**config.mk**
```make
export PLATFORM = ihp-sg13g2
export DESIGN_NAME = l1_line_adapter
export DESIGN_NICKNAME = d
export VERILOG_FILES = /design/src/rtl/l1_cache_pkg.sv /design/src/rtl/l1_line_adapter.sv
export SDC_FILE = /design/constraint.sdc
export NUM_CORES = 1
export LEC_CHECK = 0
export ABC_AREA = 1
export BUFFER_PORTS_ARGS = -buffer_cell sg13g2_buf_2
export CAP_MARGIN = 20
export CORE_MARGIN = 18
export CORE_UTILIZATION = 48
export CTS_BUF_LIST = sg13g2_buf_16
export DETAILED_ROUTE_END_ITERATION = 6
export GPL_ROUTABILITY_DRIVEN = 0
export HOLD_SLACK_MARGIN = 0.12
export PLACE_DENSITY = 0.76
export SYNTH_ARGS = -nofsm -noshare
export SYNTH_HDL_FRONTEND = slang
export SYNTH_SLANG_ARGS = --single-unit
```
**constraint.sdc**
```tcl
create_clock -name clk -period 1.05 [get_ports clk]
set_input_delay 0.21 -clock clk [delete_from_list [all_inputs] [get_ports clk]]
set_output_delay 0.21 -clock clk [all_outputs]
set_load 0.05 [all_outputs]
```
**src/rtl/l1_cache_pkg.sv**
```systemverilog
// Shared L1 cache definitions: line/beat geometry and the line-adapter state type.
package l1_cache_pkg;

    localparam int unsigned LINE_W   = 256;
    localparam int unsigned BURST_W  = 64;
    localparam int unsigned ADDR_W   = 32;
    localparam int unsigned BEATS    = LINE_W / BURST_W;
    localparam int unsigned OFFSET_W = 5;
    localparam int unsigned BEAT_W   = $clog2(BEATS);

    typedef enum logic [1:0] {
        StIdle    = 2'd0,
        StRdBurst = 2'd1,
        StWrBurst = 2'd2,
        StDone    = 2'd3
    } adapter_state_e;

endpackage

```
**src/rtl/l1_line_adapter.sv**
```systemverilog
// Converts line-granular L1 fills/write-backs into 64-bit memory bursts.
// Optional line counters are enabled with `define L1_ADAPTER_PERF_EN.
module l1_line_adapter
    import l1_cache_pkg::*;
(
    input  logic                clk,
    input  logic                rst,
    input  logic                line_read,
    input  logic                line_write,
    input  logic [ADDR_W-1:0]   line_addr,
    input  logic [LINE_W-1:0]   line_wdata,
    output logic [LINE_W-1:0]   line_rdata,
    output logic                line_resp,
    output logic [ADDR_W-1:0]   mem_addr,
    output logic                mem_read,
    output logic                mem_write,
    output logic [BURST_W-1:0]  mem_wdata,
    input  logic [BURST_W-1:0]  mem_rdata,
    input  logic                mem_resp,
    output logic [31:0]         perf_rd_lines,
    output logic [31:0]         perf_wr_lines
);

    adapter_state_e      state_q, state_d;
    logic [BEAT_W-1:0]   beat_q, beat_d;
    logic [ADDR_W-1:0]   addr_q;
    logic [LINE_W-1:0]   wbuf_q;
    logic [LINE_W-1:0]   rbuf_q;
    logic                accept;
    logic                last_beat;
    logic                unused_addr_bits;

    assign unused_addr_bits = ^line_addr[OFFSET_W-1:0];

    assign accept    = (state_q == StIdle) && (line_read || line_write);
    assign last_beat = (beat_q == BEAT_W'(BEATS - 1));

    always_comb begin
        state_d = state_q;
        beat_d  = beat_q;
        unique case (state_q)
            StIdle: begin
                // Write-back takes priority; a pending fill is picked up after DONE.
                if (line_write) begin
                    state_d = StWrBurst;
                    beat_d  = '0;
                end else if (line_read) begin
                    state_d = StRdBurst;
                    beat_d  = '0;
                end
            end
            StRdBurst, StWrBurst: begin
                if (mem_resp) begin
                    if (last_beat) begin
                        state_d = StDone;
                    end else begin
                        beat_d = beat_q + 1'b1;
                    end
                end
            end
            StDone:  state_d = StIdle;
            default: state_d = StIdle;
        endcase
    end

    always_ff @(posedge clk or negedge rst) begin
        if (!rst) begin
            state_q <= StIdle;
            beat_q  <= '0;
            addr_q  <= '0;
            wbuf_q  <= '0;
            rbuf_q  <= '0;
        end else begin
            state_q <= state_d;
            beat_q  <= beat_d;
            if (accept) begin
                addr_q <= {line_addr[ADDR_W-1:OFFSET_W], {OFFSET_W{1'b0}}};
            end
            if ((state_q == StIdle) && line_write) begin
                wbuf_q <= line_wdata;
            end else if ((state_q == StWrBurst) && mem_resp) begin
                wbuf_q <= {{BURST_W{1'b0}}, wbuf_q[LINE_W-1:BURST_W]};
            end
            if ((state_q == StRdBurst) && mem_resp) begin
                for (int i = 0; i < BEATS; i++) begin
                    if (beat_q == BEAT_W'(i)) begin
                        rbuf_q[i*BURST_W +: BURST_W] <= mem_rdata;
                    end
                end
            end
        end
    end

    assign mem_addr   = addr_q;
    assign mem_read   = (state_q == StRdBurst);
    assign mem_write  = (state_q == StWrBurst);
    assign mem_wdata  = wbuf_q[BURST_W-1:0];
    assign line_resp  = (state_q == StDone);
    assign line_rdata = rbuf_q;

`ifdef L1_ADAPTER_PERF_EN
    logic [31:0] perf_rd_q, perf_wr_q;

    always_ff @(posedge clk or negedge rst) begin
        if (!rst) begin
            perf_rd_q <= '0;
            perf_wr_q <= '0;
        end else begin
            if ((state_q == StRdBurst) && (state_d == StDone)) perf_rd_q <= perf_rd_q + 32'd1;
            if ((state_q == StWrBurst) && (state_d == StDone)) perf_wr_q <= perf_wr_q + 32'd1;
        end
    end

    assign perf_rd_lines = perf_rd_q;
    assign perf_wr_lines = perf_wr_q;
`else
    assign perf_rd_lines = '0;
    assign perf_wr_lines = '0;
`endif

endmodule

```
==> run metrics, run 1 <==
slew at the pin closest to its max-slew limit 0.337 ns; largest net degree at the start of global routing 17; first-pass GRT wire length 205000 um; worst setup margin -0.180 ns; dpl ws -0.356 ns; Crit Path Max Fanout 8; initial antenna violation count 1; RSZ-0062 raised after global routing true; DR DRC count 0; Flop pwr share 40.9%; register area share after synthesis 57.5%; mapped cell area 46300 um2; WL Metal4 15100 um; number of buffers created by CTS 85; # H-tree levels 4; clk root buf buf_16; Worst EP arrival 1.42 ns; r2r worst-path depth 11; required time of the critical path 1.24 ns; kind of critical path reg2reg; antenna viol nets, final 0; die area 120000 um2; Final Core Density 76.0%; Peak Freq 813 MHz; Metal2 Wirelength 82500 um; Slew Limit Headroom 86.6%; synthesized flop and latch total 543; dpl hpwl 91100 um; Unique masters post-synth 23; fraction of layout instances using a drive strength above 1 42.4%; FILL cells 3103; final setup vio count 468; status finished with violations; Final Hold Viols 0; total power 112 mW; Clock Tree Buf Depth 3; synth warn 1; most frequent cells in the layout buf_2, dfrbpq_1, nand2_1, dlygate4sd3_1, o21ai_1; Vias/cell 6.44; Syn-to-layout area delta 55.9%; Row Count 81; Cell Int Power 73.3 mW; Tmin final 1.23 ns; violated checks fanout limit, setup timing; Clock Latency Late Sink 0.37 ns; overall routed net length 159000 um; Die X 346 um; Final nets 4425; CORE AREA 94900 um2; Reg clk slew, reported paths 0.03 ns; most common cell after layout, fill and taps aside buf_2; Startpoint Class flip-flop; Port Buffer Count 701; Vias 26278; clock power share 18.3%; Hold Path Class in2reg; Avg Inst Size Synth 17.5 um2; PwrDens 1550 nW/um2; drt pass-1 iters 7; fin area 72100 um2; Iter 0 DRT Violations 2757; CP Capture Type flip-flop; uppermost routed layer Metal5; switching share of power 34.4%; P_sw 38.4 mW; vias in the first global route 24371; synthesized instance count 2646; period utilization 117%; Peak VDD IR 25400 uV; MaxCap Viol Count 0; power share of the combinational group 40.8%; clk sinks 543; dpl cell area 55900 um2; DIE HEIGHT 346 um; Ports 776; max-slew violations 0; CTS tree built; post-DR wirelength/cell 39.1 um; total grt overflow 0; Starting Density 48.7%; hold depth 4; max-fanout violation count 1; GRT Overall Usage 14.9%; Pleak 2420 nW; Metal3 routed WL 61300 um; clk_skew 0.0452 ns; Well Taps 0
## registers in the layout, indices dropped and copies added (netlist names)
register    cells
line_rdata    256
beat_q          2
mem_addr       27
wbuf_q        256
state_q         2
## synth_stat cells, drive strengths merged
master	count	area, um2
mux2	27	490
nand2	526	3830
buf	299	4170
o21ai	320	2900
nor3	2	32.7
nor2	268	2370
dfrbpq	543	26600
inv	234	1300
tielo	1	7.26
nand2b	128	1160
a21oi	193	2450
nand3	104	943
nand3b	1	12.7
## metal layers
| metal | vias to the layer above | GRT usage (%) |
|---|---|---|
| Metal5 | - | 0 |
| Metal3 | 1918 | 21.6 |
| Metal2 | 12784 | 38.4 |
| Metal4 | 47 | 1.57 |
| Metal1 | 11529 | - |
## critical path: stages, from the launching register on
cell and delay (ns):
dfrbpq_2 0.20, nor2_2 0.08, nand2_2 0.07, buf_8 0.09
nand2_2 0.05, buf_8 0.10, buf_16 0.08, buf_16 0.08
buf_8 0.08, buf_16 0.07, nand3_1 0.11, o21ai_1 0.08
## metrics by stage
step           std cells  hold WS [ns]  setup TNS, ns
4_1_cts             4035         0.120         -38.78
6_report            4080         0.176         -30.96
2_1_floorplan       2714         0.264         -57.46
5_1_grt             4080       -0.0164         -64.74
3_3_place_gp        3566         0.275         -26.38
3_5_place_dp        3577         0.279         -44.60
## kinds of logic after synthesis
kind of cell / after synthesis / share of synthesized area, %
other: 1 / 0.0157
AOI/OAI and AO/OA: 513 / 11.6
muxes: 27 / 1.06
DFF: 543 / 57.5
buffers and inverters: 533 / 11.8
and+or+nand+nor: 1029 / 18.0
## final timing paths
check | start | end | slack [ns]
min reg2reg | line_rdata[50]$_DFFE_PN0P_ | line_rdata[50]$_DFFE_PN0P_ | 0.29
max reg2reg | state_q[1]$_DFFE_PN0P_ | wbuf_q[121]$_DFFE_PN0P_ | -0.18
min in group asynchronous | rst | line_rdata[166]$_DFFE_PN0P_ | 0.26
max | state_q[1]$_DFFE_PN0P_ | wbuf_q[121]$_DFFE_PN0P_ | -0.18
min | line_wdata[65] | wbuf_q[65]$_DFFE_PN0P_ | 0.18
max in group asynchronous | rst | wbuf_q[108]$_DFFE_PN0P_ | 0.13
## layout make-up
cell class / instances / area, um2 / area share [%]
Antenna cell: 1 / 5.44 / 0.00755
Clock buffer: 97 / 4400 / 6.10
Clock inverter: 1 / 5.44 / 0.00755
Inverter: 234 / 1350 / 1.87
Multi-Input combinational cell: 1569 / 15300 / 21.2
Sequential cell: 543 / 26600 / 36.9
Tie cell: 69 / 501 / 0.694
Timing Repair Buffer: 1566 / 24000 / 33.3
## repair_timing
item,in CTS,in global routing
hold buffers,315,7
pin swaps,31,54
setup buffers,50,53
resized for setup,323,256
hold endpoints to repair,482,12
endpoints found under the setup margin,502,547
cloned,0,0
## power groups by stage
| stage | combinational (mW) | clock, mW | sequential [mW] |
|---|---|---|---|
| 2_1_floorplan | 18.0 | 0 | 52.6 |
| 3_3_place_gp | 34.6 | 0 | 44.8 |
| 3_5_place_dp | 35.3 | 0 | 44.9 |
| 4_1_cts | 40.1 | 19.9 | 44.9 |
| 5_1_grt | 47.7 | 21.1 | 46.2 |
| 6_report | 45.6 | 20.4 | 45.7 |
(Power assumes the default switching activity.)
==> inputs of run 2 (changes only) <==
Settings changed: CORE_UTILIZATION 48 to 30, PLACE_DENSITY 0.76 to 0.51.
==> run metrics, run 2 (synthesis results as in run 1) <==
overall routed net length 132000 um (-17%); Final nets 4408 (-0.38%); Tmin final 1.20 ns (-0.0255 ns); PwrDens 1500 nW/um2 (-3.0%); drt pass-1 iters 5 (-2); required time of the critical path 1.28 ns (+0.04 ns); final setup vio count 463 (-1.1%); clk_skew 0.0234 ns (-0.0219 ns); CTS tree built; GRT Overall Usage 8.94% (-6.0 points); CORE AREA 153000 um2 (+61%); Worst EP arrival 1.44 ns (+0.02 ns); # H-tree levels 4 (unchanged); Clock Latency Late Sink 0.35 ns (-0.02 ns); Crit Path Max Fanout 8 (unchanged); initial antenna violation count 1 (unchanged); clk root buf buf_16; worst setup margin -0.155 ns (+0.0255 ns); violated checks fanout limit, setup timing; slowest stage delay, CP 0.20 ns (about the same); Final Core Density 47.8% (-28 points); Peak VDD IR 53200 uV (+110%); Clock Tree Buf Depth 3 (unchanged); crit-path cells nor2_2, nand2_2, buf_8, buf_4, buf_8, buf_8, buf_1, nor2_1, o21ai_1; most frequent cells in the layout buf_2, dfrbpq_1, dlygate4sd3_1, o21ai_1, nand2_1; Slowest cell on crit path dfrbpq_2; most common cell after layout, fill and taps aside buf_2; Iter 0 DRT Violations 926 (-66%); Most common cell on crit path buf_8; total power 110 mW (-1.9%); antenna viol nets, final 0 (unchanged); slew at the pin closest to its max-slew limit 0.257 ns (-0.0797 ns); RSZ-0062 raised after global routing true; Reg clk slew, reported paths 0.03 ns (about the same); MaxCap Viol Count 0 (unchanged); Final Hold Viols 0 (unchanged); Vias 21707 (-17%); Setup Total Neg Slack -31.80 ns (-0.840 ns); Starting Density 30.3% (-18 points); die area 184000 um2 (+53%); CP Capture Type flip-flop; max-slew violations 0 (unchanged); max-fanout violation count 1 (unchanged); vias in the first global route 23876 (-2.0%); Port Buffer Count 701 (unchanged); fraction of layout instances using a drive strength above 1 44.3% (+2.0 points); period utilization 115% (-2.4 points); number of buffers created by CTS 85 (unchanged); DIE HEIGHT 429 um (+24%); Hold Path Class in2reg; dpl hpwl 99900 um (+9.6%); status finished with violations; Syn-to-layout area delta 57.8%; Peak Freq 830 MHz (+2.1%); DR DRC count 0 (unchanged); Slew Limit Headroom 89.8% (+3.2 points); Ports 776 (unchanged); total grt overflow 0 (unchanged); kind of critical path reg2reg; Vias/cell 5.34 (-17%); post-DR wirelength/cell 32.5 um (-17%); first-pass GRT wire length 187000 um (-8.7%); Antenna Cells 0 (-1); Row Count 103 (+27%); clk sinks 543 (unchanged); Pleak 5820 nW (+140%); Startpoint Class flip-flop; Well Taps 0 (unchanged); largest net degree at the start of global routing 17 (unchanged); Die X 429 um (+24%)
-- run 2: cell types whose count changed in the layout (fill, tap and decap cells not counted), moves of 7 or more --
cell	change
nand2_1	-89
nand2_2	+89
buf_1	-30
dlygate4sd3_1	+21
buf_2	-16
buf_16	+14
a21oi_1	+12
a21oi_2	-12
buf_4	-11
nand2b_1	-7
nand2b_2	+7
-- run 2: worst max-delay path: cells and delay by family, from the launching register on --
family                 cells  cell delay [ns]
AOI/OAI and AO/OA          1             0.08
buffers and inverters      5             0.51
DFF                        1             0.20
and+or+nand+nor            3             0.30
-- run 2: area by class of cell --
cell class | count | area [um2]
timing repair buffer | 1549 | 24600
clock inverter | 1 | 5.44
multi-input combinational | 1569 | 15500
sequential | 543 | 26600
clock buffer | 97 | 4400
inverter | 234 | 1350
fill | 8419 | 79700
tie | 69 | 501
-- run 2: worst paths after layout --
check,startpoint,to,slack [ns],cells after the start
hold / removal,line_wdata[122],wbuf_q[122]$_DFFE_PN0P_,0.18,4
setup reg to reg,state_q[0]$_DFFE_PN0P_,wbuf_q[17]$_DFFE_PN0P_,-0.15,9
setup / recovery,state_q[0]$_DFFE_PN0P_,wbuf_q[17]$_DFFE_PN0P_,-0.15,9
max in group asynchronous,rst,line_rdata[213]$_DFFE_PN0P_,0.10,6
min in group asynchronous,rst,wbuf_q[235]$_DFFE_PN0P_,0.24,3
hold reg to reg,wbuf_q[131]$_DFFE_PN0P_,wbuf_q[131]$_DFFE_PN0P_,0.28,2
-- run 2: repair_timing --
item | in CTS | in global routing
endpoints found under the hold margin | 500 | 15
resized for setup | 454 | 138
hold buffers | 326 | 17
setup buffers | 57 | 22
setup endpoints to repair | 454 | 601
pin swaps | 72 | 31
gates cloned | 0 | 0
-- run 2: report_power, final --
group	switching, mW	internal [mW]
combinational	25.0	19.4
sequential	3.56	41.4
clock	6.72	13.4
total	35.3	74.3
-- run 2: stage by stage --
step	worst slack, ns	hold WS, ns	cell area (um2)	instances
floorplan	-0.206	0.264	48800	2714
global placement	-0.276	0.276	56000	3546
detailed placement	-0.490	0.279	56100	3554
CTS	-0.168	0.123	71400	4030
global route	-0.242	0.122	73000	4062
finish	-0.155	0.181	73000	4062
-- run 2: metal layers --
metal	GRT usage (%)	routed length (um)	vias to the layer above
Metal2	19.1	64000	10010
Metal5	0	14	-
Metal3	16.6	66400	231
Metal1	-	-	11464
Metal4	0.191	1720	2
==> inputs of run 3 (changes only) <==
Settings changed: CORE_ASPECT_RATIO set to 1.1, CTS_BUF_LIST sg13g2_buf_16 to unset.
==> run metrics, run 3 (synthesis results as in run 1) <==
Die X 410 um (-4.3%); Worst EP arrival 1.42 ns (-0.02 ns); number of buffers created by CTS 85 (unchanged); Cell Int Power 70.3 mW (-5.4%); CTS tree built; CORE AREA 153000 um2 (about the same); vias in the first global route 23459 (-1.7%); violated checks fanout limit, setup timing; required time of the critical path 1.26 ns (-0.02 ns); MaxCap Viol Count 0 (unchanged); Peak Freq 825 MHz (-0.63%); # H-tree levels 4 (unchanged); largest net degree at the start of global routing 17 (unchanged); Peak VDD IR 40700 uV (-23%); RSZ-0062 raised after global routing true; Slew Limit Headroom 90.6% (+0.83 points); total grt overflow 0 (unchanged); P_sw 33.9 mW (-4.1%); Most common cell on crit path buf_16; most common cell after layout, fill and taps aside buf_2; Crit Path Max Fanout 8 (unchanged); die area 184000 um2 (about the same); initial antenna violation count 0 (-1); Vias 21515 (-0.88%); post-DR wirelength/cell 31.3 um (-3.7%); Vias/cell 5.33 (-0.17%); CP Capture Type flip-flop; Starting Density 30.3% (about the same); Ports 776 (unchanged); slowest stage delay, CP 0.23 ns (+0.03 ns); max-fanout violation count 1 (unchanged); status finished with violations; delay-heaviest family, CP buffers and inverters; dpl ws -0.410 ns (+0.0800 ns); Syn-to-layout area delta 47.7%; fraction of layout instances using a drive strength above 1 40.1% (-4.2 points); Startpoint Class flip-flop; final setup vio count 458 (-1.1%); PwrDens 1520 nW/um2 (+1.5%); max-slew violations 0 (unchanged); Iter 0 DRT Violations 882 (-4.8%); Antenna Cells 0 (unchanged); Slowest cell on crit path dfrbpq_2; first-pass GRT wire length 183000 um (-2.2%); DR DRC count 0 (unchanged); drt pass-1 iters 5 (unchanged); power share of the combinational group 37.7% (-2.9 points); Final Core Density 44.8% (-3.0 points); Clock Latency Late Sink 0.34 ns (about the same); Reg clk slew, reported paths 0.03 ns (about the same); Flop pwr share 43.0% (+1.9 points); dpl hpwl 97400 um (-2.4%); CP bufs+invs 6 (+1); Pleak 5960 nW (+2.3%); slew at the pin closest to its max-slew limit 0.236 ns (-0.0208 ns); overall routed net length 126000 um (-4.4%); Hold Path Class in2reg; crit-path cells nor2_2, nand2_2, buf_4, nand2_2, buf_8, buf_16, buf_16, buf_16, buf_8, o21ai_1; worst setup margin -0.162 ns (-0.00758 ns); Port Buffer Count 701 (unchanged); switching share of power 32.5% (+0.30 points); Final nets 4379 (-0.66%); DIE HEIGHT 448 um (+4.5%); clock power share 19.3% (+0.9 points); kind of critical path reg2reg; antenna viol nets, final 0 (unchanged); GRT Overall Usage 8.67% (-0.27 points); Tmin final 1.21 ns (+0.00758 ns); Row Count 108 (+4.9%); clk sinks 543 (unchanged); period utilization 115% (+0.72 points); most frequent cells in the layout buf_2, dfrbpq_1, nand2_1, dlygate4sd3_1, o21ai_1; Final Hold Viols 0 (unchanged); clk_skew 0.0123 ns (-0.0110 ns); Well Taps 0 (unchanged); clk root buf buf_16; Clock Tree Buf Depth 3 (unchanged)
run 3: changes by cell type in the layout (fill, tap and decap cells not counted), moves of 7 or more:
| cell | delta |
|---|---|
| buf_16 | -117 |
| nand2_1 | +91 |
| nand2_2 | -91 |
| buf_1 | +30 |
| buf_4 | +29 |
| a21oi_1 | +28 |
| a21oi_2 | -28 |
| buf_8 | +21 |
| buf_2 | +11 |
| nor2_1 | +7 |
| nor2_2 | -7 |
run 3: stage by stage:
stage          area, um2  setup TNS [ns]  instances  hold slack (ns)  power [mW]
6_report           68300          -25.00       4033            0.181         104
4_1_cts            67100          -46.90       4023            0.120         103
3_3_place_gp       56500          -39.37       3569            0.276        81.1
5_1_grt            68300          -73.90       4033            0.120         109
3_5_place_dp       56500          -54.18       3571            0.279        81.3
2_1_floorplan      48800          -57.46       2714            0.264        70.5
run 3: timing repair:
| action | 4_1_cts | 5_1_grt |
|---|---|---|
| endpoints found under the hold margin | 517 | 0 |
| endpoints found under the setup margin | 495 | 550 |
| gates resized for setup | 68 | 123 |
| pin swaps | 9 | 21 |
| hold buffers | 340 | 0 |
| setup buffers | 15 | 18 |
run 3: worst min-delay path, cell delays in order:
cell	delay, ns
buf_2	0.06
nand2b_1	0.10
nand3_1	0.06
o21ai_1	0.04
run 3: final timing paths:
check / start / end / slack, ns / cells after the start
max: state_q[0]$_DFFE_PN0P_ / wbuf_q[215]$_DFFE_PN0P_ / -0.16 / 10
min: line_wdata[160] / wbuf_q[160]$_DFFE_PN0P_ / 0.18 / 4
max reg2reg: state_q[0]$_DFFE_PN0P_ / wbuf_q[215]$_DFFE_PN0P_ / -0.16 / 10
min reg2reg: wbuf_q[36]$_DFFE_PN0P_ / wbuf_q[36]$_DFFE_PN0P_ / 0.28 / 2
max in group asynchronous: rst / line_rdata[233]$_DFFE_PN0P_ / 0.32 / 6
min in group asynchronous: rst / wbuf_q[73]$_DFFE_PN0P_ / 0.27 / 3
run 3: cell type report:
cell class                      instances  area, um2
Timing Repair Buffer                 1520      20500
Clock buffer                           97       4400
Fill cell                            8796      84300
Clock inverter                          1       5.44
Multi-Input combinational cell       1569      15000
Sequential cell                       543      26600
Inverter                              234       1330
Tie cell                               69        501
run 3: power by group through the flow:
stage	Sequential [mW]	Combinational, mW	Clock (mW)
after floorplan	52.6	18.0	0
after global placement	44.9	36.1	0
after detailed placement	44.9	36.4	0
after CTS	44.8	38.2	20.3
after global routing	45.5	42.0	21.2
final	44.8	39.3	20.1
run 3: per-layer routing:
layer	share of wire, %	up-vias	routed length, um	GRT usage [%]
Metal1	-	11433	-	-
Metal2	49	9832	62300	19.1
Metal3	49	247	62000	15.6
Metal4	1.5	3	1950	0.242
Metal5	0.016	-	20	0
